**src/rtl/rst_seq_pkg.sv**
```systemverilog
// Shared types and constants for the reset sequencer.
package rst_seq_pkg;

    typedef enum logic [1:0] {
        WAIT_LOCK,
        RELEASE,
        RUN,
        HOLD
    } state_t;

    localparam logic [7:0] LOCK_CNT_MAX = 8'hFF;

    function automatic logic [7:0] sat_inc(input logic [7:0] v);
        return (v == LOCK_CNT_MAX) ? v : v + 8'd1;
    endfunction

endpackage

```
**src/rtl/reset_sequencer_if.sv**
```systemverilog
// Control and status bundle between the reset sequencer and its environment.
interface reset_sequencer_if #(
    parameter int unsigned NUM_STAGES = 4
);
    logic                  lock;
    logic                  soft_reset_req;
    logic [NUM_STAGES-1:0] stage_reset_n;
    logic                  seq_done;
    logic                  soft_reset_ack;
    logic [7:0]            lock_loss_cnt;

    modport master (
        input  lock,
        input  soft_reset_req,
        output stage_reset_n,
        output seq_done,
        output soft_reset_ack,
        output lock_loss_cnt
    );

    modport slave (
        output lock,
        output soft_reset_req,
        input  stage_reset_n,
        input  seq_done,
        input  soft_reset_ack,
        input  lock_loss_cnt
    );
endinterface

```
**src/rtl/rst_seq_timer.sv**
```systemverilog
// Delay counter shared by lock qualification, inter-stage gap and soft-reset hold.
module rst_seq_timer #(
    parameter int unsigned DELAY_CYCLES = 16,
    parameter int unsigned CNT_W        = 4
) (
    input  logic clock,
    input  logic reset_n,
    input  logic clr,
    input  logic en,
    output logic tc
);
    localparam logic [CNT_W-1:0] TC_VAL = CNT_W'(DELAY_CYCLES - 1);

    logic [CNT_W-1:0] cnt_q;

    always_ff @(posedge clock) begin
        if (!reset_n) begin
            cnt_q <= '0;
        end else if (clr) begin
            cnt_q <= '0;
        end else if (en) begin
            cnt_q <= cnt_q + CNT_W'(1);
        end
    end

    assign tc = (cnt_q == TC_VAL);

endmodule

```
**src/rtl/reset_sequencer.sv**
```systemverilog
// Qualifies PLL lock, then releases NUM_STAGES domain resets in ascending order with fixed gaps.
module reset_sequencer
    import rst_seq_pkg::*;
#(
    parameter int unsigned NUM_STAGES   = 4,
    parameter int unsigned DELAY_CYCLES = 16
) (
    input  logic                clock,
    input  logic                reset_n,
    reset_sequencer_if.master   bus
);
    localparam int unsigned CNT_W = $clog2(DELAY_CYCLES);
    localparam int unsigned IDX_W = (NUM_STAGES > 1) ? $clog2(NUM_STAGES) : 1;
    localparam logic [IDX_W-1:0] LAST_IDX = IDX_W'(NUM_STAGES - 1);

    state_t                state_q, state_d;
    logic [IDX_W-1:0]      idx_q, idx_d;
    logic [NUM_STAGES-1:0] stage_q, stage_d;
    logic                  done_q, done_d;
    logic                  ack_q, ack_d;
    logic [7:0]            loss_q, loss_d;
    logic                  tmr_clr, tmr_en, tmr_tc;

    rst_seq_timer #(
        .DELAY_CYCLES (DELAY_CYCLES),
        .CNT_W        (CNT_W)
    ) u_timer (
        .clock   (clock),
        .reset_n (reset_n),
        .clr     (tmr_clr),
        .en      (tmr_en),
        .tc      (tmr_tc)
    );

    always_comb begin
        state_d = state_q;
        idx_d   = idx_q;
        stage_d = stage_q;
        done_d  = 1'b0;
        ack_d   = 1'b0;
        loss_d  = loss_q;
        tmr_clr = 1'b0;
        tmr_en  = 1'b0;

        unique case (state_q)
            WAIT_LOCK: begin
                stage_d = '0;
                if (!bus.lock) begin
                    tmr_clr = 1'b1;
                end else if (tmr_tc) begin
                    state_d = RELEASE;
                    idx_d   = '0;
                    tmr_clr = 1'b1;
                end else begin
                    tmr_en = 1'b1;
                end
            end
            RELEASE: begin
                if (!bus.lock) begin
                    stage_d = '0;
                    loss_d  = sat_inc(loss_q);
                    state_d = WAIT_LOCK;
                    tmr_clr = 1'b1;
                end else if (tmr_tc) begin
                    stage_d[idx_q] = 1'b1;
                    tmr_clr        = 1'b1;
                    if (idx_q == LAST_IDX) begin
                        state_d = RUN;
                    end else begin
                        idx_d = idx_q + IDX_W'(1);
                    end
                end else begin
                    tmr_en = 1'b1;
                end
            end
            RUN: begin
                // Lock loss takes priority over a coincident soft request.
                if (!bus.lock) begin
                    stage_d = '0;
                    loss_d  = sat_inc(loss_q);
                    state_d = WAIT_LOCK;
                    tmr_clr = 1'b1;
                end else if (bus.soft_reset_req) begin
                    stage_d = '0;
                    state_d = HOLD;
                    tmr_clr = 1'b1;
                end else begin
                    done_d = 1'b1;
                end
            end
            HOLD: begin
                // Lock is ignored here; WAIT_LOCK requalifies it afterwards.
                stage_d = '0;
                if (tmr_tc) begin
                    ack_d   = 1'b1;
                    state_d = WAIT_LOCK;
                    tmr_clr = 1'b1;
                end else begin
                    tmr_en = 1'b1;
                end
            end
            default: begin
                stage_d = '0;
                state_d = WAIT_LOCK;
                tmr_clr = 1'b1;
            end
        endcase
    end

    always_ff @(posedge clock) begin
        if (!reset_n) begin
            state_q <= WAIT_LOCK;
            idx_q   <= '0;
            stage_q <= '0;
            done_q  <= 1'b0;
            ack_q   <= 1'b0;
            loss_q  <= '0;
        end else begin
            state_q <= state_d;
            idx_q   <= idx_d;
            stage_q <= stage_d;
            done_q  <= done_d;
            ack_q   <= ack_d;
            loss_q  <= loss_d;
        end
    end

    assign bus.stage_reset_n  = stage_q;
    assign bus.seq_done       = done_q;
    assign bus.soft_reset_ack = ack_q;
    assign bus.lock_loss_cnt  = loss_q;

endmodule

```
**src/flat_wrapper.sv**
```systemverilog
// flat-port wrapper written by rule: the top's interface ports become plain ports
module reset_sequencer_flat import rst_seq_pkg::*;
#(
    parameter int unsigned NUM_STAGES   = 4,
    parameter int unsigned DELAY_CYCLES = 16
)
  (clock, reset_n, bus_lock, bus_soft_reset_req, bus_stage_reset_n, bus_seq_done, bus_soft_reset_ack, bus_lock_loss_cnt);
  reset_sequencer_if #(.NUM_STAGES(NUM_STAGES)) bus_i ();
  input  logic clock;
  input  logic reset_n;
  input wire logic [$bits(bus_i.lock)-1:0] bus_lock;
  input wire logic [$bits(bus_i.soft_reset_req)-1:0] bus_soft_reset_req;
  output wire logic [$bits(bus_i.stage_reset_n)-1:0] bus_stage_reset_n;
  output wire logic [$bits(bus_i.seq_done)-1:0] bus_seq_done;
  output wire logic [$bits(bus_i.soft_reset_ack)-1:0] bus_soft_reset_ack;
  output wire logic [$bits(bus_i.lock_loss_cnt)-1:0] bus_lock_loss_cnt;
  assign bus_i.lock = bus_lock;
  assign bus_i.soft_reset_req = bus_soft_reset_req;
  assign bus_stage_reset_n = bus_i.stage_reset_n;
  assign bus_seq_done = bus_i.seq_done;
  assign bus_soft_reset_ack = bus_i.soft_reset_ack;
  assign bus_lock_loss_cnt = bus_i.lock_loss_cnt;
  reset_sequencer #(.NUM_STAGES(NUM_STAGES), .DELAY_CYCLES(DELAY_CYCLES)) u_core (.clock(clock), .reset_n(reset_n), .bus(bus_i));
endmodule
```
**config.mk**
```make
export PLATFORM = ihp-sg13g2
export DESIGN_NAME = reset_sequencer_flat
export DESIGN_NICKNAME = d
export VERILOG_FILES = /design/src/rtl/rst_seq_pkg.sv /design/src/rtl/reset_sequencer_if.sv /design/src/rtl/rst_seq_timer.sv /design/src/rtl/reset_sequencer.sv /design/src/flat_wrapper.sv
export SDC_FILE = /design/constraint.sdc
export NUM_CORES = 1
export LEC_CHECK = 0
export ABC_AREA = 1
export BUFFER_PORTS_ARGS = -buffer_cell sg13g2_buf_1
export CAP_MARGIN = 20
export CORE_AREA = 18 18 81 84
export CTS_CLUSTER_DIAMETER = 60
export DETAILED_ROUTE_END_ITERATION = 7
export DIE_AREA = 0 0 99 102
export GPL_TIMING_DRIVEN = 0
export HOLD_SLACK_MARGIN = 0.08
export PLACE_DENSITY = 0.88
export SLEW_MARGIN = 20
export SYNTH_ARGS = -nofsm -noshare
export SYNTH_HDL_FRONTEND = slang
export SYNTH_SLANG_ARGS = --single-unit
```
**constraint.sdc**
```tcl
create_clock -name clock -period 1.4 [get_ports clock]
set_input_delay 0.07 -clock clock [delete_from_list [all_inputs] [get_ports clock]]
set_output_delay 0.07 -clock clock [all_outputs]
set_load 0.01 [all_outputs]
```
# After elaboration in Yosys (flattened, before gate mapping)
# Cells that the tools add are included.
word_totals:
  input_bits: 4
  regBits: 22
classes:
  bitwise: 4
  magnitude_cmp: 2
  eq_ne: 15
  n_mux: 30
  add_sub_neg: 3
  n_reduce_logical: 13
ops:
  columns: ["op", "n"]
  rows:
  - ["$mux 2", 12]
  - ["$mux 4", 4]
  - ["$pmux 4 s3", 1]
  - ["$reduce_and 6->1", 2]
  - ["$add 8x1->8 const B", 1]
  - ["$eq 8x8->1 const B", 1]
  - ["$mux 1", 8]
  - ["$pmux 2 s4", 1]
  - ["$reduce_or 2->1", 4]
  - ["$eq 2x2->1 const B", 3]
  - ["$ne 2x1->1 const B", 3]
  - ["$ne 2x2->1 const B", 3]
  - ["$ne 3x2->1 const B", 2]
  - ["$reduce_and 3->1", 2]
  - ["$add 4x1->4 const B", 1]
  - ["$eq 4x4->1 const B", 1]
  - ["$or 4x4->4", 1]
  - ["$pmux 2 s2", 1]
  - ["$reduce_and 2->1", 2]
  - ["$lt 2x3->1 const B", 1]
  - ["$ne 3x3->1 const B", 1]
  - ["$not 1->1", 3]
  - ["$pmux 1 s3", 1]
  - ["$add 2x1->2 const B", 1]
  - ["7 further kinds", 7]

# Longest topological paths before layout
# Gate-level depths: netlist (run 1).
logic_depth:
  ltp_word: 8
  depth_mapped: 9

# Modules after synthesis
# Synthesis (run 1) repeated with hierarchy kept, for this count alone.
hier_totals:
  hier_cells: 142
  hier_area_um2: 2097.4
by_module_without_submodules:
  columns: ["mod", "instances", "area_each_um2", "cells_each"]
  rows:
  - ["reset_sequencer", 1, 1740.0, 119]
  - ["rst_seq_timer", 1, 357.4, 23]

# Worst setup path before layout (run 1)
# No wires, ideal clock.
synth_timing:
  path_type: "reg2reg"
  startpoint: "register u_core.loss_q[0], in the netlist u_core.bus.lock_loss_cnt[0]"
  endpoint: "register u_core.loss_q[0], in the netlist u_core.bus.lock_loss_cnt[0]"
  t_arrival_ps: 928
  synth_period_minus_slack_ps: 1049
  path_stages_with_launch: 7
  setup_ps: 120
  n_path_buf: 0
  required_time_ps: 1280
  slack_ps: 351
  path_cell_list: "dfrbpq_1 > nand3_1 > nor3_2 > nand4_1 > nand3_1 > nand2_1 > nor2_1"
synth_between:
  elab_chain_cells: 3
synth_rtl:
  columns: ["item", "line_no", "text"]
  rows:
  - ["from (decl)", "reset_sequencer.sv:21", "logic [7:0] loss_q, loss_d;"]
  - ["from (signal assigned)", "reset_sequencer.sv:124", "loss_q <= loss_d;"]
  - ["branches (longest 3 deep; another with $add 8x1->8)", null, null]
# Parallel ways; which one is timed is not known.
# A chain may end at the register's enable or synchronous reset.

# Final worst setup path (run 1)
layout_timing:
  startpoint: "register u_core.state_q[1]"
  endpoint: "register u_core.loss_q[0], in the netlist u_core.bus.lock_loss_cnt[0]"
layout_between:
  elab_chain_cells: 3
layout_rtl:
  columns: ["item", "line_no", "text"]
  rows:
  - ["from (decl)", "reset_sequencer.sv:16", "state_t state_q, state_d;"]
  - ["from (signal assigned)", "reset_sequencer.sv:119", "state_q <= state_d;"]
  - ["$eq 2x1->1 / $eq 2x2->1 (equally long branches)", "reset_sequencer.sv:45", "unique case (state_q)"]
  - ["$reduce_or 2->1 (no line) (*)", null, null]
  - ["$reduce_and 3->1 (no line) (*)", null, null]
# Every way passes the cells marked *; elsewhere a longest branch is shown, timed or not.

==> out/qor.yml, run 1 <==
areaGrowthSynthToFinish_pct: 18.5
rows: 17
slew_viol_final: 0
drt-total-wl_um: 3370
p_switching_uw: 386
ant_nets: 0
place_congestion: 0.455
grt.total_usage_pct: 5.13
place_hpwl_um: 2610
core_region_area_um2: 4010
initial_core_util_pct: 52.2
dr.pass1.iters: 4
final-hold-violation-count: 0
fin_worst_skew_ns: 0.00714
num_vias: 1056
grt_max_degree: 9
die_y_um: 102
fin_crit_sh_pct: 90.3
synth_cell_type_count: 19
p_leak_uw: 0.103
die_area_um2: 10100
port-buffer-count: 16
synth_seq_area_share_pct: 51.5
drv_cap: 0
cts_buffer_depth: 2
pwr-share-clk_pct: 14.0
cellPowerDensity_nw_per_um2: 602
internal_power_uw: 1110
path_clk_slew_ns: 0.07
path_class: "flip-flop to flip-flop"
drtIter0Drc: 99
finalSetupViolations: 0
arrival_ns: 1.34
synth_area_um2: 2090
status: "finished, final reports clean"
nets: 195
sw_frac_of_total_pct: 25.8
synth.avg_cell_area_um2: 14.7
whs_path_depth: 3
r2r_cells: 8
power_frac_comb_pct: 20.7
antenna_found_initial: 0
r2r_start: "u_core.state_q[1]"
grt_overflow_total: 0
hp-start: "bus_lock"
rsz0062_at_grt: "false"
cp-startpoint: "u_core.state_q[1]"
tritoncts: "built"
slew_headroom_pct: 92.2
grt_pass1_wl_um: 5750
synth-seq-cells: 22
cts_num_sinks: 22
power_frac_seq_pct: 65.3
drive_gt1_share_pct: 6.81
clk_latency_ns: 0.20
syn_inst: 142
cts_buffers: 5
pre_cts_slack_ns: 0.148
worstReg2RegEnd: "u_core.bus.lock_loss_cnt[0]"
period_needed_ns: 1.26
io_pins: 18
setup_tns_ns: 0
peakVddDrop_mv: 3.79
reg2reg_setup_slack_ns: 0.14
drc_errors: 0
grt_pass1_vias: 999
worst_pin_slew_ns: 0.196
wl_per_cell_um: 17.6
drv_fanout: 0
cp-start-kind: "flip-flop"
ys.warnings.count: 1
cts.htree.levels: 2
hold_end: "u_core.bus.seq_done"
worst-path-max-fanout: 8
diodes: 0
root_buffer: "buf_2"
setup_ws_ns: 0.136
die_w_um: 99
crit_path_end_kind: "flip-flop"
fmax_mhz: 791
taps: 0
fillers: 219
cp.required_ns: 1.48
hp-class: "input port to flip-flop"
drt-vias-per-instance: 5.53
Yosys cell counts:
master / instances / share of area, %
dfrbpq_1: 22 / 52
a21oi_1: 20 / 8.7
inv_1: 18 / 4.7
nand2_1: 18 / 6.2
nor2_1: 18 / 6.2
nand3_1: 16 / 6.9
nor3_1: 9 / 3.9
o21ai_1: 4 / 1.7
xnor2_1: 4 / 2.8
a21oi_2: 2 / 1.4
nand2_2: 2 / 1.0
nand4_1: 2 / 1.0
buf_2: 1 / 0.43
nand2b_1: 1 / 0.43
nand3b_1: 1 / 0.61
nor2_2: 1 / 0.52
nor3_2: 1 / 0.78
tiehi: 1 / 0.35
xor2_1: 1 / 0.69
registers in the layout (all words and copies together) (netlist names):
name,count
u_core.bus.soft_reset_ack,1
u_core.bus.seq_done,1
u_core.idx_q,2
u_core.u_timer.cnt_q,4
u_core.state_q,2
u_core.bus.lock_loss_cnt,8
u_core.bus.stage_reset_n,4
stage by stage:
step	instance area, um2	cells	utilization (%)	hold slack [ns]	total power (uW)
finish	2480	191	61.8	0.148	1490
global route	2480	191	61.8	0.145	1570
CTS	2460	190	61.4	0.141	1500
detailed placement	2380	181	59.2	0.239	1290
global placement	2360	179	58.9	0.236	1280
floorplan	2240	163	-	0.137	1210
routing by layer:
metal	wire, um	global-route usage (%)
Metal2	1890	13.8
Metal4	132	0.235
Metal3	1340	7.21
Metal5	0	0
cells by family after synthesis:
logic type      count (synthesis)  share of synthesized area (%)
simple gates                   69                           27.8
compound gates                 26                           11.8
other cells                     1                          0.347
buf+inv                        19                           5.12
flops                          22                           51.5
xor+xnor                        5                           3.47
worst max-delay path, cell delays in order (launching register included):
cell,delay (ns)
dfrbpq_1,0.23
inv_1,0.10
nand2_2,0.11
a21oi_2,0.11
buf_1,0.19
nand2_1,0.20
nand2_1,0.10
nor2_1,0.04
nor2_1,0.06
power groups by stage:
stage / Clock [uW] / Combinational, uW / Sequential (uW)
finish: 209 / 308 / 975
global route: 240 / 346 / 980
CTS: 215 / 307 / 975
detailed placement: 0 / 301 / 992
global placement: 0 / 287 / 988
floorplan: 0 / 224 / 987
how the worst max path moves through the flow:
stage | to | slack [ns] | cells past startpoint
floorplan | u_core.bus.lock_loss_cnt[0] | 0.35 | 6
global placement | u_core.bus.lock_loss_cnt[1] | 0.21 | 6
detailed placement | u_core.bus.lock_loss_cnt[0] | 0.15 | 6
CTS | u_core.bus.lock_loss_cnt[0] | 0.13 | 6
global route | u_core.bus.lock_loss_cnt[0] | 0.01 | 8
finish | u_core.bus.lock_loss_cnt[0] | 0.14 | 8
placed cells by master, fill, tap and decap left out, drive strengths merged, types with 4 or more instances in the layout:
| cell type | n |
|---|---|
| nor3 | 10 |
| a21oi | 22 |
| tiehi | 22 |
| nand2 | 20 |
| o21ai | 4 |
| xnor2 | 4 |
| dfrbpq | 22 |
| buf | 25 |
| inv | 20 |
| nand3 | 16 |
| nor2 | 19 |
final cells by class:
cell class,instances,area [um2],share of cell area (%)
tie cells,22,160,6.44
clock buffers,5,45.4,1.83
inverters,18,98.0,3.95
flip-flops and latches,22,1080,43.5
clock inverters,2,10.9,0.439
plain buffers,1,9.07,0.366
repair buffers,21,178,7.17
multi-input cells,100,900,36.3
timing repair:
item,CTS,global route
hold buffers,2,0
gates resized for setup,0,0
endpoints found under the hold margin,3,0
endpoints found under the setup margin,0,1
setup buffers,0,1
(Power assumes the default switching activity.)
==> run 2: changes to the inputs <==
ABC_AREA = unset   (was 1)
CORE_AREA = unset   (was 18 18 81 84)
CORE_MARGIN = 20   (was unset)
CORE_UTILIZATION = 56   (was unset)
DIE_AREA = unset   (was 0 0 99 102)
PLACE_DENSITY = 0.91   (was 0.88)
==> run 2 against run 1 <==
Non-clock buffer count grew 6. Maximum frequency shrank 1.6%. Critical path depth shrank 2. Total power shrank 26%. Combinational power shrank 87%. Clock power shrank 3%. Core utilization grew 11 points. Routed wire length grew 8.3%. Count of clock-buffer cells in the layout is the same. Die area grew 3.1%. Clock skew is essentially flat. Sequential cell count is the same. Critical path type unchanged.
==> out/qor.yml, run 2 <==
status: "finished, final reports clean"
drv_cap: 0  # unchanged
cellPowerDensity_nw_per_um2: 436  # -28%
drt-vias-per-instance: 5.73  # +3.7%
die_y_um: 102  # about the same
worst-path-max-fanout: 8  # unchanged
wl_metal2_um: 2080  # +9.7%
slew_headroom_pct: 87.0  # -5.2 points
syn_inst: 130  # -8.5%
synth_seq_area_share_pct: 50.0  # -1.5 points
synth_top_area_share_pct: 50.0  # -1.5 points
taps: 0  # unchanged
period_needed_ns: 1.28  # +0.0201 ns
metal4_length_um: 128  # -3.0%
synth-seq-cells: 22  # unchanged
finalSetupViolations: 0  # unchanged
grt_max_degree: 9  # unchanged
cp.required_ns: 1.49  # about the same
power_frac_comb_pct: 3.6  # -17 points
cts_num_sinks: 22  # unchanged
drv_fanout: 0  # unchanged
synth.avg_cell_area_um2: 16.6  # +12%
drtIter0Drc: 88  # -11%
port-buffer-count: 16  # unchanged
slew_viol_final: 0  # unchanged
grt_overflow_total: 0  # unchanged
synth_area_um2: 2150  # +2.9%
path_clk_slew_ns: 0.07  # about the same
final-hold-violation-count: 0  # unchanged
p_switching_uw: 159  # -59%
fmax_mhz: 779  # -1.6%
io_pins: 18  # unchanged
areaGrowthSynthToFinish_pct: 17.3
sw_frac_of_total_pct: 14.4  # -11 points
dp_cells: 172  # -5.0%
diodes: 0  # unchanged
postCtsSetupRepairBufs: 0  # unchanged
fin_cells: 179  # -6.3%
synth_ff_type: "dfrbpq_1"
largest_reg_flops: 8  # unchanged
holdWs_ns: 0.176  # +0.0280 ns
layout_commonest_cell: "buf_1"
drc_errors: 0  # unchanged
grt_pass1_vias: 1009  # +1.0%
p_leak_uw: 0.0684  # -33%
hp-start: "bus_lock"
die_area_um2: 10400  # +3.1%
peakVddDrop_mv: 6.09  # +60%
ant_nets: 0  # unchanged
power_frac_seq_pct: 78.2  # +13 points
root_buffer: "buf_2"
arrival_ns: 1.37  # +0.03 ns
pwr-share-clk_pct: 18.3  # +4.3 points
cts.htree.levels: 2  # unchanged
setup_tns_ns: 0  # unchanged
drive_gt1_share_pct: 5.59  # -1.2 points
nets: 183  # -6.2%
cts_buffers: 5  # unchanged
synthTopCellsByCount: "dfrbpq_1 (22), a21oi_1 (10), nand3_1 (10)"
place_congestion: 0.498  # +9.5%
post-route-util_pct: 72.5  # +11 points
cp-start-kind: "flip-flop"
path_class: "flip-flop to flip-flop"
num_vias: 1026  # -2.8%
fin_worst_skew_ns: 0.00711  # -0.0000314 ns
cp-startpoint: "u_core.state_q[1]"
grt.total_usage_pct: 5.36  # +0.23 points
place_hpwl_um: 2850  # +9.1%
synth_cell_type_count: 27  # +8
hp-class: "input port to flip-flop"
wl_per_cell_um: 20.4  # +16%
antenna_found_initial: 0  # unchanged
worst_pin_slew_ns: 0.326  # +0.131 ns
internal_power_uw: 943  # -15%
rows: 15  # -2
initial_core_util_pct: 61.8  # +9.7 points
rsz0062_at_grt: "false"
tritoncts: "built"
ys.warnings.count: 1  # unchanged
r2r_start: "u_core.state_q[1]"
fillers: 172  # -21%
dr.pass1.iters: 4  # unchanged
final_cell_mix: "buf_1 (25), dfrbpq_1 (22), tiehi (22)"
crit_path_end_kind: "flip-flop"
yosysMostFrequentCell: "dfrbpq_1"
yosys-top-cells-area: "dfrbpq_1 (50%), a21oi_1 (4.2%), nand3_1 (4.2%)"
cts_buffer_depth: 2  # unchanged
fin_crit_sh_pct: 91.7  # +1.4 points
drt-total-wl_um: 3650  # +8.3%
dr_wl_metal3_um: 1450  # +7.5%
die_w_um: 102  # +3.0%
grt_pass1_wl_um: 6240  # +8.4%
core_region_area_um2: 3480  # -13%
synth.largest_area_cell: "dfrbpq_1"
clk_latency_ns: 0.20  # about the same
[run 2: cell types whose count changed after synthesis, moves of 5 or more]
cell and change:
nor2_1 -15, inv_1 -11, a21oi_1 -10, nand2_1 -9, nor2b_1 +7, a21o_1 +6
nand3_1 -6, and2_1 +5, nand2b_1 +5
[run 2: final timing paths]
check | endpoint | slack, ns | cells after the start
setup / recovery | u_core.bus.lock_loss_cnt[2] | 0.12 | 6
hold / removal | u_core.state_q[1] | 0.18 | 4
setup reg to reg | u_core.bus.lock_loss_cnt[2] | 0.12 | 6
hold reg to reg | u_core.bus.stage_reset_n[3] | 0.31 | 1
[run 2: final cells by class]
class	instances	area, um2	area share [%]
sequential	22	1080	42.7
timing repair buffer	21	152	6.03
tie	22	160	6.32
buffer	7	85.3	3.38
clock buffer	5	45.4	1.80
inverter	7	38.1	1.51
clock inverter	2	10.9	0.431
multi-input combinational	93	956	37.9
[run 2: power groups by stage]
stage / clock, uW / sequential [uW] / combinational (uW)
final: 202 / 861 / 39.2
after global routing: 238 / 859 / 44.3
after CTS: 210 / 860 / 37.7
after detailed placement: 0 / 877 / 37.6
after global placement: 0 / 875 / 33.8
after floorplan: 0 / 874 / 28.0
[run 2: timing repair]
action                                  in CTS  in global routing
hold buffers                                 0                  0
endpoints found under the hold margin        0                  0
gates resized for setup                      0                  1
endpoints found under the setup margin       0                  2
[run 2: per-layer routing]
metal   up-vias  part of all wire, %  global-route usage, %
Metal1      551                    -                      -
Metal2      455                   57                   14.7
Metal3       20                   40                   7.48
Metal4        0                  3.5                  0.232
Metal5        -                    0                      0
[run 2: cells by family (layout without fill, tap and decap cells)]
logic type | count (synthesis) | in the layout | synth area share [%]
other | 1 | 22 | 0.337
and+or+nand+nor | 61 | 61 | 26.8
muxes | 3 | 3 | 2.53
DFF | 22 | 22 | 50.0
AOI/OAI and AO/OA | 27 | 27 | 13.2
xor gates and xnor gates | 2 | 2 | 1.35
buffers and inverters | 14 | 42 | 5.73
[run 2: worst max-delay path: stages, from the launching register on]
cell	delay, ns
dfrbpq_1	0.22
buf_8	0.09
buf_1	0.16
nand2b_1	0.09
a221oi_1	0.32
nand3_1	0.16
mux2_1	0.15
[run 2: per-stage QoR]
stage	instance area (um2)	setup slack, ns	power (uW)
after CTS	2510	0.113	1110
after floorplan	2310	0.421	903
after global placement	2420	0.344	909
final	2530	0.116	1100
after global routing	2530	0.0399	1140
after detailed placement	2460	0.132	914
==> run 3: changes to the inputs <==
GPL_ROUTABILITY_DRIVEN = 0   (was unset)
REMOVE_ABC_BUFFERS = 1   (was unset)
==> run 3 against run 2 <==
Maximum frequency is 0.52% lower. Count of clock-buffer cells in the layout did not move. Worst hold slack better by 0.029 ns. Sequential cell count unchanged. First-iteration DRC count increased by 32%. Clock skew shrank 0.0025 ns. Routed wire length up 4.0%. Cell count fell by 1.1%. Setup slack got worse by 0.0067 ns. Register-to-register slack about the same. Largest cell class unchanged.
==> out/qor.yml, run 3 (same netlist as run 2, synthesis figures left out) <==
p_leak_uw: 0.0707  # +3.4%
fin_total_pwr_uw: 1110  # +0.97%
rsz0062_at_grt: "false"
antenna_found_initial: 0  # unchanged
tritoncts: "built"
path_class: "flip-flop to flip-flop"
final-hold-violation-count: 0  # unchanged
finalSetupViolations: 0  # unchanged
grt_max_degree: 9  # unchanged
root_buffer: "buf_2"
ant_nets: 0  # unchanged
slew_viol_final: 0  # unchanged
peakVddDrop_mv: 2.86  # -53%
whs_path_depth: 4  # unchanged
areaGrowthSynthToFinish_pct: 14.6
crit_path_end_kind: "flip-flop"
reg2reg_setup_slack_ns: 0.11  # about the same
crit_chain: "nand4_1, or3_2, nor3_1, a21o_1"
setup_tns_ns: 0  # unchanged
die_y_um: 102  # unchanged
drt-vias-per-instance: 5.97  # +4.2%
cp.required_ns: 1.49  # about the same
cts_num_sinks: 22  # unchanged
multi_input_area_um2: 945  # -1.1%
hp-class: "input port to flip-flop"
cts_buffers: 5  # unchanged
place_hpwl_um: 2970  # +4.2%
cellPowerDensity_nw_per_um2: 451  # +3.3%
r2r_start: "u_core.u_timer.cnt_q[0]"
drv_cap: 0  # unchanged
clk_latency_ns: 0.21  # about the same
die_w_um: 102  # unchanged
hold_end: "u_core.bus.seq_done"
period_needed_ns: 1.29  # +0.00667 ns
hp-start: "bus_soft_reset_req"
grt_pass1_vias: 990  # -1.9%
nets: 181  # -1.1%
cpMaxStageDelayCell: "nand4_1"
grt.total_usage_pct: 5.28  # -0.079 points
rows: 15  # unchanged
slew_headroom_pct: 82.5  # -4.5 points
postCtsHoldBufs: 0  # unchanged
worst_pin_slew_ns: 0.439  # +0.112 ns
worstReg2RegEnd: "u_core.bus.stage_reset_n[1]"
port-buffer-count: 17  # +1
drc_errors: 0  # unchanged
cts.htree.levels: 2  # unchanged
largest_reg_flops: 8  # unchanged
dr.pass1.iters: 4  # unchanged
drtIter0Drc: 116  # +32%
drive_gt1_share_pct: 3.95  # -1.6 points
cp-start-kind: "flip-flop"
fin_crit_sh_pct: 92.2  # +0.48 points
cp_top_family: "simple AND/OR/NAND/NOR gates"
path_clk_slew_ns: 0.07  # about the same
diodes: 0  # unchanged
r2r_cells: 4  # -2
register_area_um2: 1080  # unchanged
crit_buf_inv: 0  # -2
taps: 0  # unchanged
grt_overflow_total: 0  # unchanged
initial_core_util_pct: 61.8  # unchanged
cpPeakStageDelay_ns: 0.42  # +0.10 ns
fillers: 172  # unchanged
wl_per_cell_um: 21.4  # +5.2%
io_pins: 18  # unchanged
fin_worst_skew_ns: 0.00457  # -0.00254 ns
worst-path-max-fanout: 8  # unchanged
drv_fanout: 0  # unchanged
core_region_area_um2: 3480  # unchanged
die_area_um2: 10400  # unchanged
arrival_ns: 1.38  # about the same
layout_commonest_cell: "buf_1"
drt-total-wl_um: 3800  # +4.0%
num_vias: 1057  # +3.0%
final_cell_mix: "buf_1 (25), dfrbpq_1 (22), tiehi (22)"
fmax_mhz: 775  # -0.52%
grt_pass1_wl_um: 6060  # -2.9%
cts_buffer_depth: 2  # unchanged
status: "finished, final reports clean"
==> run 3: through the flow <==
stage,hold WS (ns),instance area [um2],std cells,setup slack [ns],utilization [%]
after floorplan,0.157,2220,144,0.356,-
after global placement,0.297,2340,161,0.229,67.3
after detailed placement,0.300,2400,169,0.0547,69.0
after CTS,0.193,2460,176,0.0415,70.6
after global routing,0.217,2470,177,0.0207,70.8
final,0.205,2470,177,0.110,70.8
==> run 3: worst max-delay path by stage <==
stage,cells after the start,from,end
final,4,u_core.u_timer.cnt_q[0],u_core.bus.stage_reset_n[1]
after global routing,4,u_core.u_timer.cnt_q[0],u_core.bus.stage_reset_n[2]
after CTS,5,u_core.state_q[0],u_core.bus.lock_loss_cnt[2]
after detailed placement,5,u_core.state_q[0],u_core.bus.lock_loss_cnt[2]
after global placement,4,u_core.state_q[0],u_core.bus.lock_loss_cnt[2]
after floorplan,4,u_core.state_q[1],u_core.bus.lock_loss_cnt[2]
==> run 3: cell type report <==
class	instances	area share [%]
Tie cell	22	6.47
Timing Repair Buffer	26	7.72
Clock buffer	5	1.84
Clock inverter	2	0.441
Inverter	7	1.54
Multi-Input combinational cell	93	38.3
Sequential cell	22	43.7
==> run 3: routing by layer <==
metal	vias up	wire length [um]	global-route usage, %
Metal4	0	269	0
Metal1	546	-	-
Metal2	458	2120	15.5
Metal3	53	1410	6.79
Metal5	-	0	0
==> run 3: worst reg2reg max path, stage delays in order (launching register included) <==
cell and delay (ns):
dfrbpq_1 0.26, nand4_1 0.42, or3_2 0.30, nor3_1 0.09, a21o_1 0.09
==> run 3: report_power, final <==
part           switching (uW)  total (uW)  internal [uW]
Combinational            25.0        38.7           13.6
Clock                     138         214           75.8
Sequential               7.66         860            853
==> run 3: repair_timing <==
action / 4_1_cts / 5_1_grt
setup buffers: 0 / 1
hold endpoints to repair: 0 / 0
endpoints found under the setup margin: 0 / 2
gates resized for setup: 0 / 0
